`src/rtl/dmem_pkg.sv`:
```
// Shared types and helpers for the data-memory load/store sequencer.
package dmem_pkg;

    // Load/store width and signedness encoding carried on req_ctrl.
    typedef enum logic [2:0] {
        DM_B  = 3'b000,
        DM_H  = 3'b001,
        DM_W  = 3'b010,
        DM_BU = 3'b100,
        DM_HU = 3'b101
    } dmctrl_e;

    // Sequencer states.
    typedef enum logic [1:0] {
        IDLE   = 2'd0,
        ACCESS = 2'd1,
        DRAIN  = 2'd2,
        RESP   = 2'd3
    } state_e;

    localparam int DM_MAX_BYTES = 4;

    // Number of SRAM byte accesses for an encoding; illegal encodings report 1
    // so the range check stays well defined (they are rejected anyway).
    function automatic logic [2:0] dm_nbytes(input logic [2:0] ctrl);
        case (ctrl)
            DM_H, DM_HU: dm_nbytes = 3'd2;
            DM_W:        dm_nbytes = 3'd4;
            default:     dm_nbytes = 3'd1;
        endcase
    endfunction

    // Encodings with no defined load/store meaning.
    function automatic logic dm_illegal(input logic [2:0] ctrl);
        dm_illegal = (ctrl == 3'b011) || (ctrl == 3'b110) || (ctrl == 3'b111);
    endfunction

endpackage

```
`src/rtl/dmem_load_extend.sv`:
```
// Sign/zero extension of an assembled little-endian load word.
module dmem_load_extend
    import dmem_pkg::*;
(
    input  logic [31:0] raw,
    input  logic [2:0]  ctrl,
    output logic [31:0] ext
);

    // Select extension from the low byte/half according to the encoding.
    always_comb begin
        ext = raw;
        case (ctrl)
            DM_B:    ext = {{24{raw[7]}}, raw[7:0]};
            DM_H:    ext = {{16{raw[15]}}, raw[15:0]};
            DM_BU:   ext = {24'd0, raw[7:0]};
            DM_HU:   ext = {16'd0, raw[15:0]};
            default: ext = raw;
        endcase
    end

endmodule

```
`src/rtl/dmem_access_sequencer.sv`:
```
// Load/store sequencer: one request per handshake, one SRAM byte per cycle,
// one response pulse per request. Bad requests never touch the SRAM.
module dmem_access_sequencer
    import dmem_pkg::*;
#(
    parameter int ADDR_W       = 12,
    parameter bit MISALIGN_ERR = 1'b1
) (
    input  logic              clk,
    input  logic              rst,
    input  logic              req_valid,
    output logic              req_ready,
    input  logic              req_we,
    input  logic [31:0]       req_addr,
    input  logic [31:0]       req_wdata,
    input  logic [2:0]        req_ctrl,
    output logic              resp_valid,
    output logic              resp_err,
    output logic [31:0]       resp_rdata,
    output logic              mem_en,
    output logic              mem_we,
    output logic [ADDR_W-1:0] mem_addr,
    output logic [7:0]        mem_wdata,
    input  logic [7:0]        mem_rdata
);

    localparam logic [32:0] DEPTH = 33'd1 << ADDR_W;

    state_e state, state_nx;

    // Latched request
    logic              we_q;
    logic [ADDR_W-1:0] addr_q;
    logic [31:0]       wdata_q;
    logic [2:0]        ctrl_q;
    logic              err_q;

    // Byte sequencing and load capture
    logic [1:0]  k_q;
    logic        rd_pend_q;
    logic [1:0]  rd_lane_q;
    logic [31:0] ld_data_q;
    logic [31:0] ld_ext;
    logic [2:0]  nbytes_q;
    logic        last_byte;
    logic [7:0]  wbyte;

    // Accept-time request checks
    logic        accept;
    logic [2:0]  in_nbytes;
    logic [32:0] in_last;
    logic        in_misalign;
    logic        req_err;

    assign accept    = req_valid & req_ready;
    assign in_nbytes = dm_nbytes(req_ctrl);
    // 33-bit sum so an address that wraps past 2^32 still counts as out of range
    assign in_last   = {1'b0, req_addr} + {30'd0, in_nbytes} - 33'd1;

    assign in_misalign = MISALIGN_ERR &&
                         ((((req_ctrl == DM_H) || (req_ctrl == DM_HU)) && req_addr[0]) ||
                          ((req_ctrl == DM_W) && (req_addr[1:0] != 2'b00)));

    assign req_err   = dm_illegal(req_ctrl) || in_misalign || (in_last >= DEPTH);

    assign nbytes_q  = dm_nbytes(ctrl_q);
    assign last_byte = ({1'b0, k_q} == (nbytes_q - 3'd1));

    dmem_load_extend u_ext (
        .raw  (ld_data_q),
        .ctrl (ctrl_q),
        .ext  (ld_ext)
    );

    // State register
    always_ff @(posedge clk) begin
        if (rst) state <= IDLE;
        else     state <= state_nx;
    end

    // Next-state logic
    always_comb begin
        state_nx = state;
        case (state)
            IDLE:    if (accept) state_nx = req_err ? RESP : ACCESS;
            ACCESS:  if (last_byte) state_nx = we_q ? RESP : DRAIN;
            DRAIN:   state_nx = RESP;
            RESP:    state_nx = IDLE;
            default: state_nx = IDLE;
        endcase
    end

    // Request latch, byte counter and load-byte capture (read data lags issue by one cycle)
    always_ff @(posedge clk) begin
        if (rst) begin
            we_q      <= 1'b0;
            addr_q    <= '0;
            wdata_q   <= '0;
            ctrl_q    <= '0;
            err_q     <= 1'b0;
            k_q       <= '0;
            rd_pend_q <= 1'b0;
            rd_lane_q <= '0;
            ld_data_q <= '0;
        end else begin
            if (accept) begin
                we_q      <= req_we;
                addr_q    <= req_addr[ADDR_W-1:0];
                wdata_q   <= req_wdata;
                ctrl_q    <= req_ctrl;
                err_q     <= req_err;
                k_q       <= '0;
                ld_data_q <= '0;
            end else if (state == ACCESS) begin
                k_q <= k_q + 2'd1;
            end
            rd_pend_q <= (state == ACCESS) && !we_q;
            rd_lane_q <= k_q;
            if (rd_pend_q) ld_data_q[{rd_lane_q, 3'b000} +: 8] <= mem_rdata;
        end
    end

    // Store byte for the current lane
    always_comb begin
        wbyte = wdata_q[7:0];
        case (k_q)
            2'd0: wbyte = wdata_q[7:0];
            2'd1: wbyte = wdata_q[15:8];
            2'd2: wbyte = wdata_q[23:16];
            2'd3: wbyte = wdata_q[31:24];
            default: wbyte = wdata_q[7:0];
        endcase
    end

    // Outputs; everything held at 0 while rst is high
    always_comb begin
        req_ready  = 1'b0;
        resp_valid = 1'b0;
        resp_err   = 1'b0;
        resp_rdata = '0;
        mem_en     = 1'b0;
        mem_we     = 1'b0;
        mem_addr   = '0;
        mem_wdata  = '0;
        if (!rst) begin
            case (state)
                IDLE: req_ready = 1'b1;
                ACCESS: begin
                    mem_en    = 1'b1;
                    mem_we    = we_q;
                    mem_addr  = addr_q + ADDR_W'(k_q);
                    mem_wdata = wbyte;
                end
                RESP: begin
                    resp_valid = 1'b1;
                    resp_err   = err_q;
                    resp_rdata = (err_q || we_q) ? 32'd0 : ld_ext;
                end
                default: ;
            endcase
        end
    end

endmodule

```
`config.mk`:
```
export PLATFORM = ihp-sg13g2
export DESIGN_NAME = dmem_access_sequencer
export DESIGN_NICKNAME = d
export VERILOG_FILES = /design/src/rtl/dmem_pkg.sv /design/src/rtl/dmem_load_extend.sv /design/src/rtl/dmem_access_sequencer.sv
export SDC_FILE = /design/constraint.sdc
export NUM_CORES = 1
export LEC_CHECK = 0
export CORE_UTILIZATION = 59
export CTS_BUF_LIST = sg13g2_buf_4 sg13g2_buf_8
export DETAILED_ROUTE_END_ITERATION = 16
export DONT_BUFFER_PORTS = 1
export GPL_TIMING_DRIVEN = 0
export PLACE_DENSITY_LB_ADDON = 0.12
export SLEW_MARGIN = 20
export SYNTH_ARGS = -nofsm -noshare
export SYNTH_HDL_FRONTEND = slang
export SYNTH_SLANG_ARGS = --single-unit
```
`constraint.sdc`:
```
create_clock -name clk -period 1.17 [get_ports clk]
set_input_delay 0.0585 -clock clk [delete_from_list [all_inputs] [get_ports clk]]
set_output_delay 0.0585 -clock clk [all_outputs]
set_load 0.01 [all_outputs]
```
## Word-level counts from Yosys, hierarchy flattened

Cells that the tools add are included.

| cells by class | value |
|---|---|
| add/sub/neg operators | 6 |
| $lt $le $gt $ge | 1 |
| equal/unequal tests | 19 |
| shifts and indexed selects | 2 |
| muxes and demuxes | 30 |
| bitwise operators | 1 |
| reduce and logical (&&, ||, !) cells | 19 |

Operator list:

| operator | number |
|---|---|
| $mux W32 | 6 |
| $pmux W32 S4 | 1 |
| $add A32 B3 Y33 | 1 |
| $ge A33 B13 Y1 const B | 1 |
| $sub A33 B1 Y33 const B | 1 |
| $bwmux W32 | 1 |
| $pmux W8 S4 | 1 |
| $shift A8 B7 Y32 const A | 1 |
| $shiftx A8 B7 Y32 | 1 |
| $mux W12 | 2 |
| $mux W8 | 2 |
| $eq A3 B3 Y1 const B | 5 |
| $add A12 B2 Y12 | 1 |
| $pmux W3 S2 | 2 |
| $mux W1 | 11 |
| $eq A3 B2 Y1 const B | 3 |
| $eq A2 B2 Y1 const B | 4 |
| $pmux W2 S4 | 1 |
| $logic_or A1 B1 Y1 | 7 |
| $neg A5 Y7 | 1 |
| $eq A3 B1 Y1 const B | 2 |
| $mux W2 | 3 |
| $reduce_or A2 Y1 | 3 |
| $eq A2 B1 Y1 const B | 2 |
| other kinds (11) | 15 |

| word-level totals | value |
|---|---|
| bits in registers | 88 |
| input bits | 79 |
| output and inout bits | 57 |
| logic and storage cells | 88 |

## Longest topological paths before layout

Gate-level depths: netlist of the first run.

| logic depth | value |
|---|---|
| word-level depth | 10 |
| depth in mapped cells | 10 |
| depth with buffers taken out | 8 |

## Cells and area by module

Synthesis of the first run repeated with hierarchy kept, for this count alone.

| unflattened totals | value |
|---|---|
| cell total of the unflattened synthesis | 804 |
| area total of the unflattened synthesis | 11,490.2 µm² |

By module, submodules not included:

| module | times used | cells each | area each (µm²) | seq. area each (µm²) |
|---|---|---|---|---|
| dmem_access_sequencer | 1 | 748 | 10,818.9 | 4,311.0 |
| dmem_load_extend | 1 | 56 | 671.3 | 0.0 |

## Worst setup path before layout of the first run

Ideal clock, no wire load.

| timing | value |
|---|---|
| kind | reg-to-output |
| from | register k_q[0] |
| to | output mem_addr[11] |
| data arrival time | 1.193 ns |
| required time | 1.112 ns |
| slack | -0.082 ns |
| stages on the path, launching flop included | 10 |
| buffers on the path | 1 |
| cells stage by stage | dfrbpq_1 > buf_8 > a22oi_1 > nor3_2 > and4_1 > nand3_1 > nor2_1 > nand2_1 > xor2_1 > nor2_1 |

| on the way | value |
|---|---|
| word-level cells in the longest chain between the ends | 3 |

Ends and longest elaborated chain:

| element | RTL line | source |
|---|---|---|
| start, declared | dmem_access_sequencer.sv:39 | `logic [1:0] k_q;` |
| start signal, assigned | dmem_access_sequencer.sv:115 | `k_q <= k_q + 2'd1;` |
| $add A12 B2 Y12 | dmem_access_sequencer.sv:151 | `mem_addr = addr_q + ADDR_W'(k_q);` |
| $mux W12 | dmem_access_sequencer.sv:146 | `case (state)` |
| $mux W12 | dmem_access_sequencer.sv:145 | `if (!rst) begin` |
| end, declared | dmem_access_sequencer.sv:22 | `output logic [ADDR_W-1:0] mem_addr,` |

No other way between the ends.

## Worst setup path after layout of the first run

| timing | value |
|---|---|
| from | register k_q[1] |
| to | output mem_addr[10] |

Same word-level chain as after synthesis.

==> metrics.md, run 1 <==
| Metric | Value |
|---|---|
| Final WL | 36000 um |
| Xor-xnor portion of the synthesized cell area | 0.0234 |
| Via density | 7.02 |
| Compound-Gate Fraction of Synth Area | 0.148 |
| Clk_skew | 6.25 ps |
| RSZ-0062 raised after global routing | true |
| Initial DRC count | 833 |
| Crit path kind | register to output pin |
| Area Growth Syn to Fin | 41.1% |
| Yosys warnings | 1 |
| Fillers | 613 |
| Routed Antenna Nets | 0 |
| # H-tree levels | 4 |
| Critical Path Start | k_q[1] |
| Peak VDD IR | 22.1 mV |
| Simple-Gate Fraction of Synth Area | 0.319 |
| Share of cells above drive strength 1 | 0.257 |
| Worst path arrival time | 1590 ps |
| Worst Setup Slack post-DPL | -439 ps |
| Largest family of logic cells by synthesized area | simple AND/OR/NAND/NOR gates |
| Top cells by count, synth | nand2_1 (130), dfrbpq_1 (88), o21ai_1 (77) |
| Avg WL per Cell | 34.3 um |
| Top-count cell post-synth | nand2_1 |
| Grt ovf | 0 |
| Min Hold Slack | 36.7 ps |
| TritonCTS clock tree | built |
| Critical R2R Launch | state[0] |
| Mux share of post-synthesis cell area | 0.0305 |
| Num ports | 136 |
| # Taps | 0 |
| Top cells by area, synth | dfrbpq_1 (39%), nand2_1 (8.4%), o21ai_1 (6.3%), a21oi_1 (5.8%), nand3_1 (3.5%) |
| Final Setup Violations | 121 |
| Antenna cells | 0 |
| Leading area contributor after synthesis | dfrbpq_1 |
| Num CTS Buffers | 17 |
| Std-Cell Rows | 36 |
| Count of port buffers added during placement | 0 |
| Clock tree buffer depth | 2 |
| Initial antenna violation count | 0 |
| Vias in the first global route | 6444 |
| Data required, critical path | 1110 ps |
| Nets | 1122 |
| Sequential area share after synthesis | 0.386 |
| Slew at the pin closest to its max-slew limit | 362 ps |
| Hold Startpoint | req_addr[26] |
| GPL Wtd Cong | 0.562 |
| Status | finished with violations |
| P per Cell Area | 507 nW/um^2 |
| Failing checks | fanout limit, setup timing |
| Predominant post-synthesis flop cell | dfrbpq_1 |
| Dpl hpwl | 20500 um |
| Worst Setup End Kind | output pin |
| Crit path time final | 1650 ps |
| Clock root cell | buf_4 |
| Max-fanout violation count | 1 |
| Die Area | 29800 um^2 |
| Total number of vias | 7359 |
| First-pass GRT wire length | 43800 um |
| Mapped Cells | 780 |
| CTS clk-pin slew, worst paths | 40 ps |
| Startpoint Class | register |
| Worst slew margin | 0.856 |
| Leakage dissipation | 343 nW |
| Gr usage total | 0.130 |
| Number of remaining DRC errors | 0 |
| Sink Count | 88 |
| Final period utilization | 1.41 |
| Maximum clock rate | 607 MHz |
| Seq cells post-synth | 88 |
| Fin. Hold Viols | 0 |
| Worst-path maximum fanout | 5 |
| Core Box Area | 18700 um^2 |
| Top cell type's share of synthesized area | 0.386 |
| Fin. max-slew vios | 0 |
| Netlist Area Pre-Place | 11200 um^2 |
| Post-synth cell types | 41 |
| Clk Latency, worst-skew pair | 350 ps |
| Die width | 173 um |
| Largest net degree at the start of global routing | 17 |
| Hold Crit Class | input port to register |
| Starting density of the core | 0.598 |
| Height of the die | 173 um |
| Max-Cap Viols | 0 |
| First-pass detailed-route iteration total | 5 |
| Final worst slack | -478 ps |
| Mean Syn Cell Area | 14.3 um^2 |
## worst paths after layout
path | to | slack, ps | cells after the start
worst max register to register | wdata_q[16] | -160 | 9
worst min-delay path | err_q | 40 | 4
worst min register to register | rd_pend_q | 300 | 1
worst max-delay path | mem_addr[10] | -480 | 8
## cell families (layout without fill, tap and decap cells)
| family | after synthesis | in the layout |
|---|---|---|
| xor gates and xnor gates | 18 | 18 |
| and+or+nand+nor | 391 | 391 |
| muxes | 10 | 10 |
| DFF | 88 | 88 |
| buffers and inverters | 98 | 280 |
| AOI/OAI and AO/OA | 174 | 174 |
| other | 1 | 88 |
## metal layers
| layer | track usage | wire length (um) | vias up | share of wire |
|---|---|---|---|---|
| Metal5 | 0 | 96 | - | 0.0027 |
| Metal4 | 0.00906 | 4670 | 12 | 0.13 |
| Metal3 | 0.188 | 14500 | 624 | 0.40 |
| Metal2 | 0.341 | 16700 | 3510 | 0.46 |
| Metal1 | - | - | 3213 | - |
## registers in the layout, summed over array words and instances, names as in the netlist
register and cells:
wdata_q 32, err_q 1, we_q 1, k_q 2, rd_pend_q 1, addr_q 12
state 2, ld_data_q 32, rd_lane_q 2, ctrl_q 3
## critical path, cell delays in order, from the launching register on
cell	delay, ps
dfrbpq_2	230
a22oi_1	120
nor3_2	140
and4_1	180
nand3_1	160
nor2_2	130
buf_1	100
xnor2_1	80
nor2_2	100
## layout by cell type, fill, tap and decap left out, types with 43 or more instances in the layout
| cell | instances |
|---|---|
| tiehi | 88 |
| nand3_1 | 43 |
| buf_8 | 59 |
| nand2_1 | 82 |
| o21ai_1 | 77 |
| buf_1 | 64 |
| dfrbpq_1 | 80 |
| a21oi_1 | 45 |
| nand2_2 | 50 |
| dlygate4sd3_1 | 56 |
## where the power goes
group	internal, mW	switching [mW]	total, mW
Sequential	4.32	0.108	4.43
Combinational	0.897	0.787	1.68
Clock	1.05	0.829	1.88
## cell type report
type	count	area, um^2	share of cell area
Multi-Input combinational cell	593	6270	0.398
Sequential cell	88	4330	0.274
Timing Repair Buffer	162	2650	0.168
Buffer	71	1300	0.0826
Tie cell	88	639	0.0405
Clock buffer	17	392	0.0249
Inverter	21	131	0.00829
Clock inverter	8	43.5	0.00276
Timing Repair inverter	1	10.9	0.000691
## repair_timing
item	4_1_cts	5_1_grt
endpoints found under the hold margin	81	1
endpoints found under the setup margin	131	128
setup buffers	47	45
resized for setup	139	176
cloned	0	1
hold buffers	56	1
pin swaps	24	65
## metrics by stage
stage	std cells	cell area [um^2]	power [mW]	util	TNS, ps
floorplan	867	11800	5.12	-	-190
global placement	867	11800	5.28	0.633	-12380
detailed placement	912	12100	5.37	0.650	-24490
CTS	1017	14300	7.47	0.765	-11370
global route	1049	15800	8.20	0.844	-24130
finish	1049	15800	7.99	0.844	-16800
Note: power is estimated with default switching activity, not from simulation.
==> run 2: changes to the inputs <==
--- a/config.mk
+++ b/config.mk
@@ -17 +17,2 @@
 export SYNTH_SLANG_ARGS = --single-unit
+export TNS_END_PERCENT = 5
==> constraint.sdc (replaced) <==
create_clock -name clk -period 1.17 [get_ports clk]
set_input_delay 0.117 -clock clk [delete_from_list [all_inputs] [get_ports clk]]
set_output_delay 0.117 -clock clk [all_outputs]
set_load 0.01 [all_outputs]
==> run 2 against run 1 <==
The run still ends with fanout limit, setup timing unresolved. Register-to-register slack is essentially flat. Design area shrank 11%. Clock power shrank 3%. Sequential share of layout area grew 3.2 points. Die area is the same. Core utilization shrank 8.9 points. Global-route usage shrank 0.37 points. Clock skew grew 1.0 ps. Combinational power shrank 26%. Non-clock buffer count shrank 45. Via count shrank 12%. Largest cell class unchanged. Largest power group unchanged.
==> metrics.md, run 2 (synthesis gave the netlist of run 1 again) <==
| Metric | Value |
|---|---|
| Fin. Hold Viols | 0 |
| RSZ-0062 raised after global routing | true |
| Dpl hpwl | 20800 um |
| Count of port buffers added during placement | 0 |
| Vias in the first global route | 6147 |
| GPL Wtd Cong | 0.559 |
| Via density | 6.45 |
| Critical R2R Launch | state[0] |
| Startpoint Class | register |
| Hold Crit Class | input port to register |
| Sink Count | 88 |
| Worst Setup EP | mem_addr[10] |
| Antenna cells | 0 |
| Clk Latency, worst-skew pair | 340 ps |
| Share of cells above drive strength 1 | 0.174 |
| Clock root cell | buf_4 |
| Worst Setup End Kind | output pin |
| First-pass detailed-route iteration total | 5 |
| Critical Path Start | k_q[0] |
| Initial DRC count | 527 |
| First-pass GRT wire length | 42300 um |
| Largest regs | ld_data_q x32, wdata_q x32, addr_q x12 |
| Metal4 routed WL | 2220 um |
| Routed Antenna Nets | 0 |
| Num CTS Buffers | 17 |
| CTS clk-pin slew, worst paths | 30 ps |
| Fin. max-slew vios | 0 |
| Worst r2r path cells | 9 |
| Die Area | 29800 um^2 |
| # Taps | 0 |
| Die width | 173 um |
| Worst-path maximum fanout | 3 |
| Peak VDD IR | 13.2 mV |
| Height of the die | 173 um |
| Grt ovf | 0 |
| Terminus of the critical flop-to-flop path | wdata_q[11] |
| Worst path arrival time | 1420 ps |
| Most frequent cells in the layout | nand2_1 (127), tiehi (88), dfrbpq_1 (82) |
| Final setup TNS | -15080 ps |
| Worst slew margin | 0.856 |
| Final Setup Violations | 108 |
| Area Growth Syn to Fin | 26.2% |
| Core Box Area | 18700 um^2 |
| Commonest non-fill, non-tap cell in the layout | nand2_1 |
| Crit path time final | 1540 ps |
| Final period utilization | 1.31 |
| Std-Cell Rows | 36 |
| Crit path kind | register to output pin |
| Clock tree buffer depth | 2 |
| Largest net degree at the start of global routing | 17 |
| Number of remaining DRC errors | 0 |
| Initial antenna violation count | 0 |
| Metal3 wire length | 11400 um |
| Slew at the pin closest to its max-slew limit | 361 ps |
| Status | finished with violations |
| TritonCTS clock tree | built |
| Avg WL per Cell | 28.1 um |
| # H-tree levels | 4 |
| Total number of vias | 6470 |
| Num ports | 136 |
| Clk_skew | 7.30 ps |
| Final core utilization | 0.755 |
| Max-fanout violation count | 1 |
| R2R setup slack | -170 ps |
| Final worst slack | -366 ps |
| Failing checks | fanout limit, setup timing |
| Leakage dissipation | 379 nW |
| Data required, critical path | 1050 ps |
| Maximum clock rate | 651 MHz |
| Post-route Metal2 wirelength | 14600 um |
| Nets | 1076 |
| Gr usage total | 0.126 |
| P per Cell Area | 530 nW/um^2 |
| Final WL | 28200 um |
| Max-Cap Viols | 0 |
| Starting density of the core | 0.598 |
[run 2: changes by cell type in the layout (fill, tap and decap cells not counted), sizes merged]
cell,change
dlygate4sd3,-4
buf,-41
inv,-1
[run 2: critical path, stage by stage, from the launching register on]
cell and delay, ps:
dfrbpq_2 200, a22oi_1 100, nor3_2 110, and4_1 170
nand3_1 140, nor2_2 110, buf_1 90, xnor2_1 80
nor2_2 80
[run 2: power breakdown]
group | total, mW | internal [mW] | switching, mW
sequential | 4.40 | 4.32 | 0.0879
clock | 1.83 | 1.05 | 0.782
combinational | 1.24 | 0.612 | 0.624
total | 7.47 | 5.98 | 1.49
[run 2: timing repair]
action,CTS,global route
endpoints found under the hold margin,76,0
hold buffers,52,0
setup endpoints to repair,131,128
gates resized for setup,111,33
setup buffers,10,11
pin swaps,18,10
[run 2: final cells by class]
cell class,instances,area [um^2]
timing repair buffer,114,1590
inverter,21,122
buffer,74,953
multi-input combinational,593,6030
sequential,88,4320
tie,88,639
fill,839,4580
clock inverter,8,43.5
clock buffer,17,392
[run 2: routing by layer]
metal   track usage  vias up  part of all wire
Metal1            -     3121                 -
Metal2        0.334     3022              0.52
Metal3        0.181      325              0.40
Metal4      0.00844        2             0.078
Metal5            0        -           0.00011
[run 2: worst min path at each step]
stage / slack [ps] / to / from / depth (start not counted)
floorplan: 210 / addr_q[0] / req_addr[0] / 2
global placement: 220 / wdata_q[9] / req_wdata[9] / 2
detailed placement: 220 / wdata_q[9] / req_wdata[9] / 2
CTS: 10 / addr_q[6] / req_addr[6] / 3
global route: 7 / state[0] / req_valid / 3
finish: 20 / state[0] / req_valid / 3
[run 2: through the flow]
stage | std cells | hold WS [ps] | power [mW] | cell area (um^2) | worst slack [ps]
3_3_place_gp | 867 | 215 | 5.28 | 11800 | -288
2_1_floorplan | 867 | 213 | 5.12 | 11800 | -140
4_1_cts | 997 | 12.4 | 7.40 | 14000 | -403
5_1_grt | 1003 | 6.83 | 7.68 | 14100 | -488
6_report | 1003 | 20.3 | 7.47 | 14100 | -366
3_5_place_dp | 912 | 218 | 5.37 | 12100 | -482
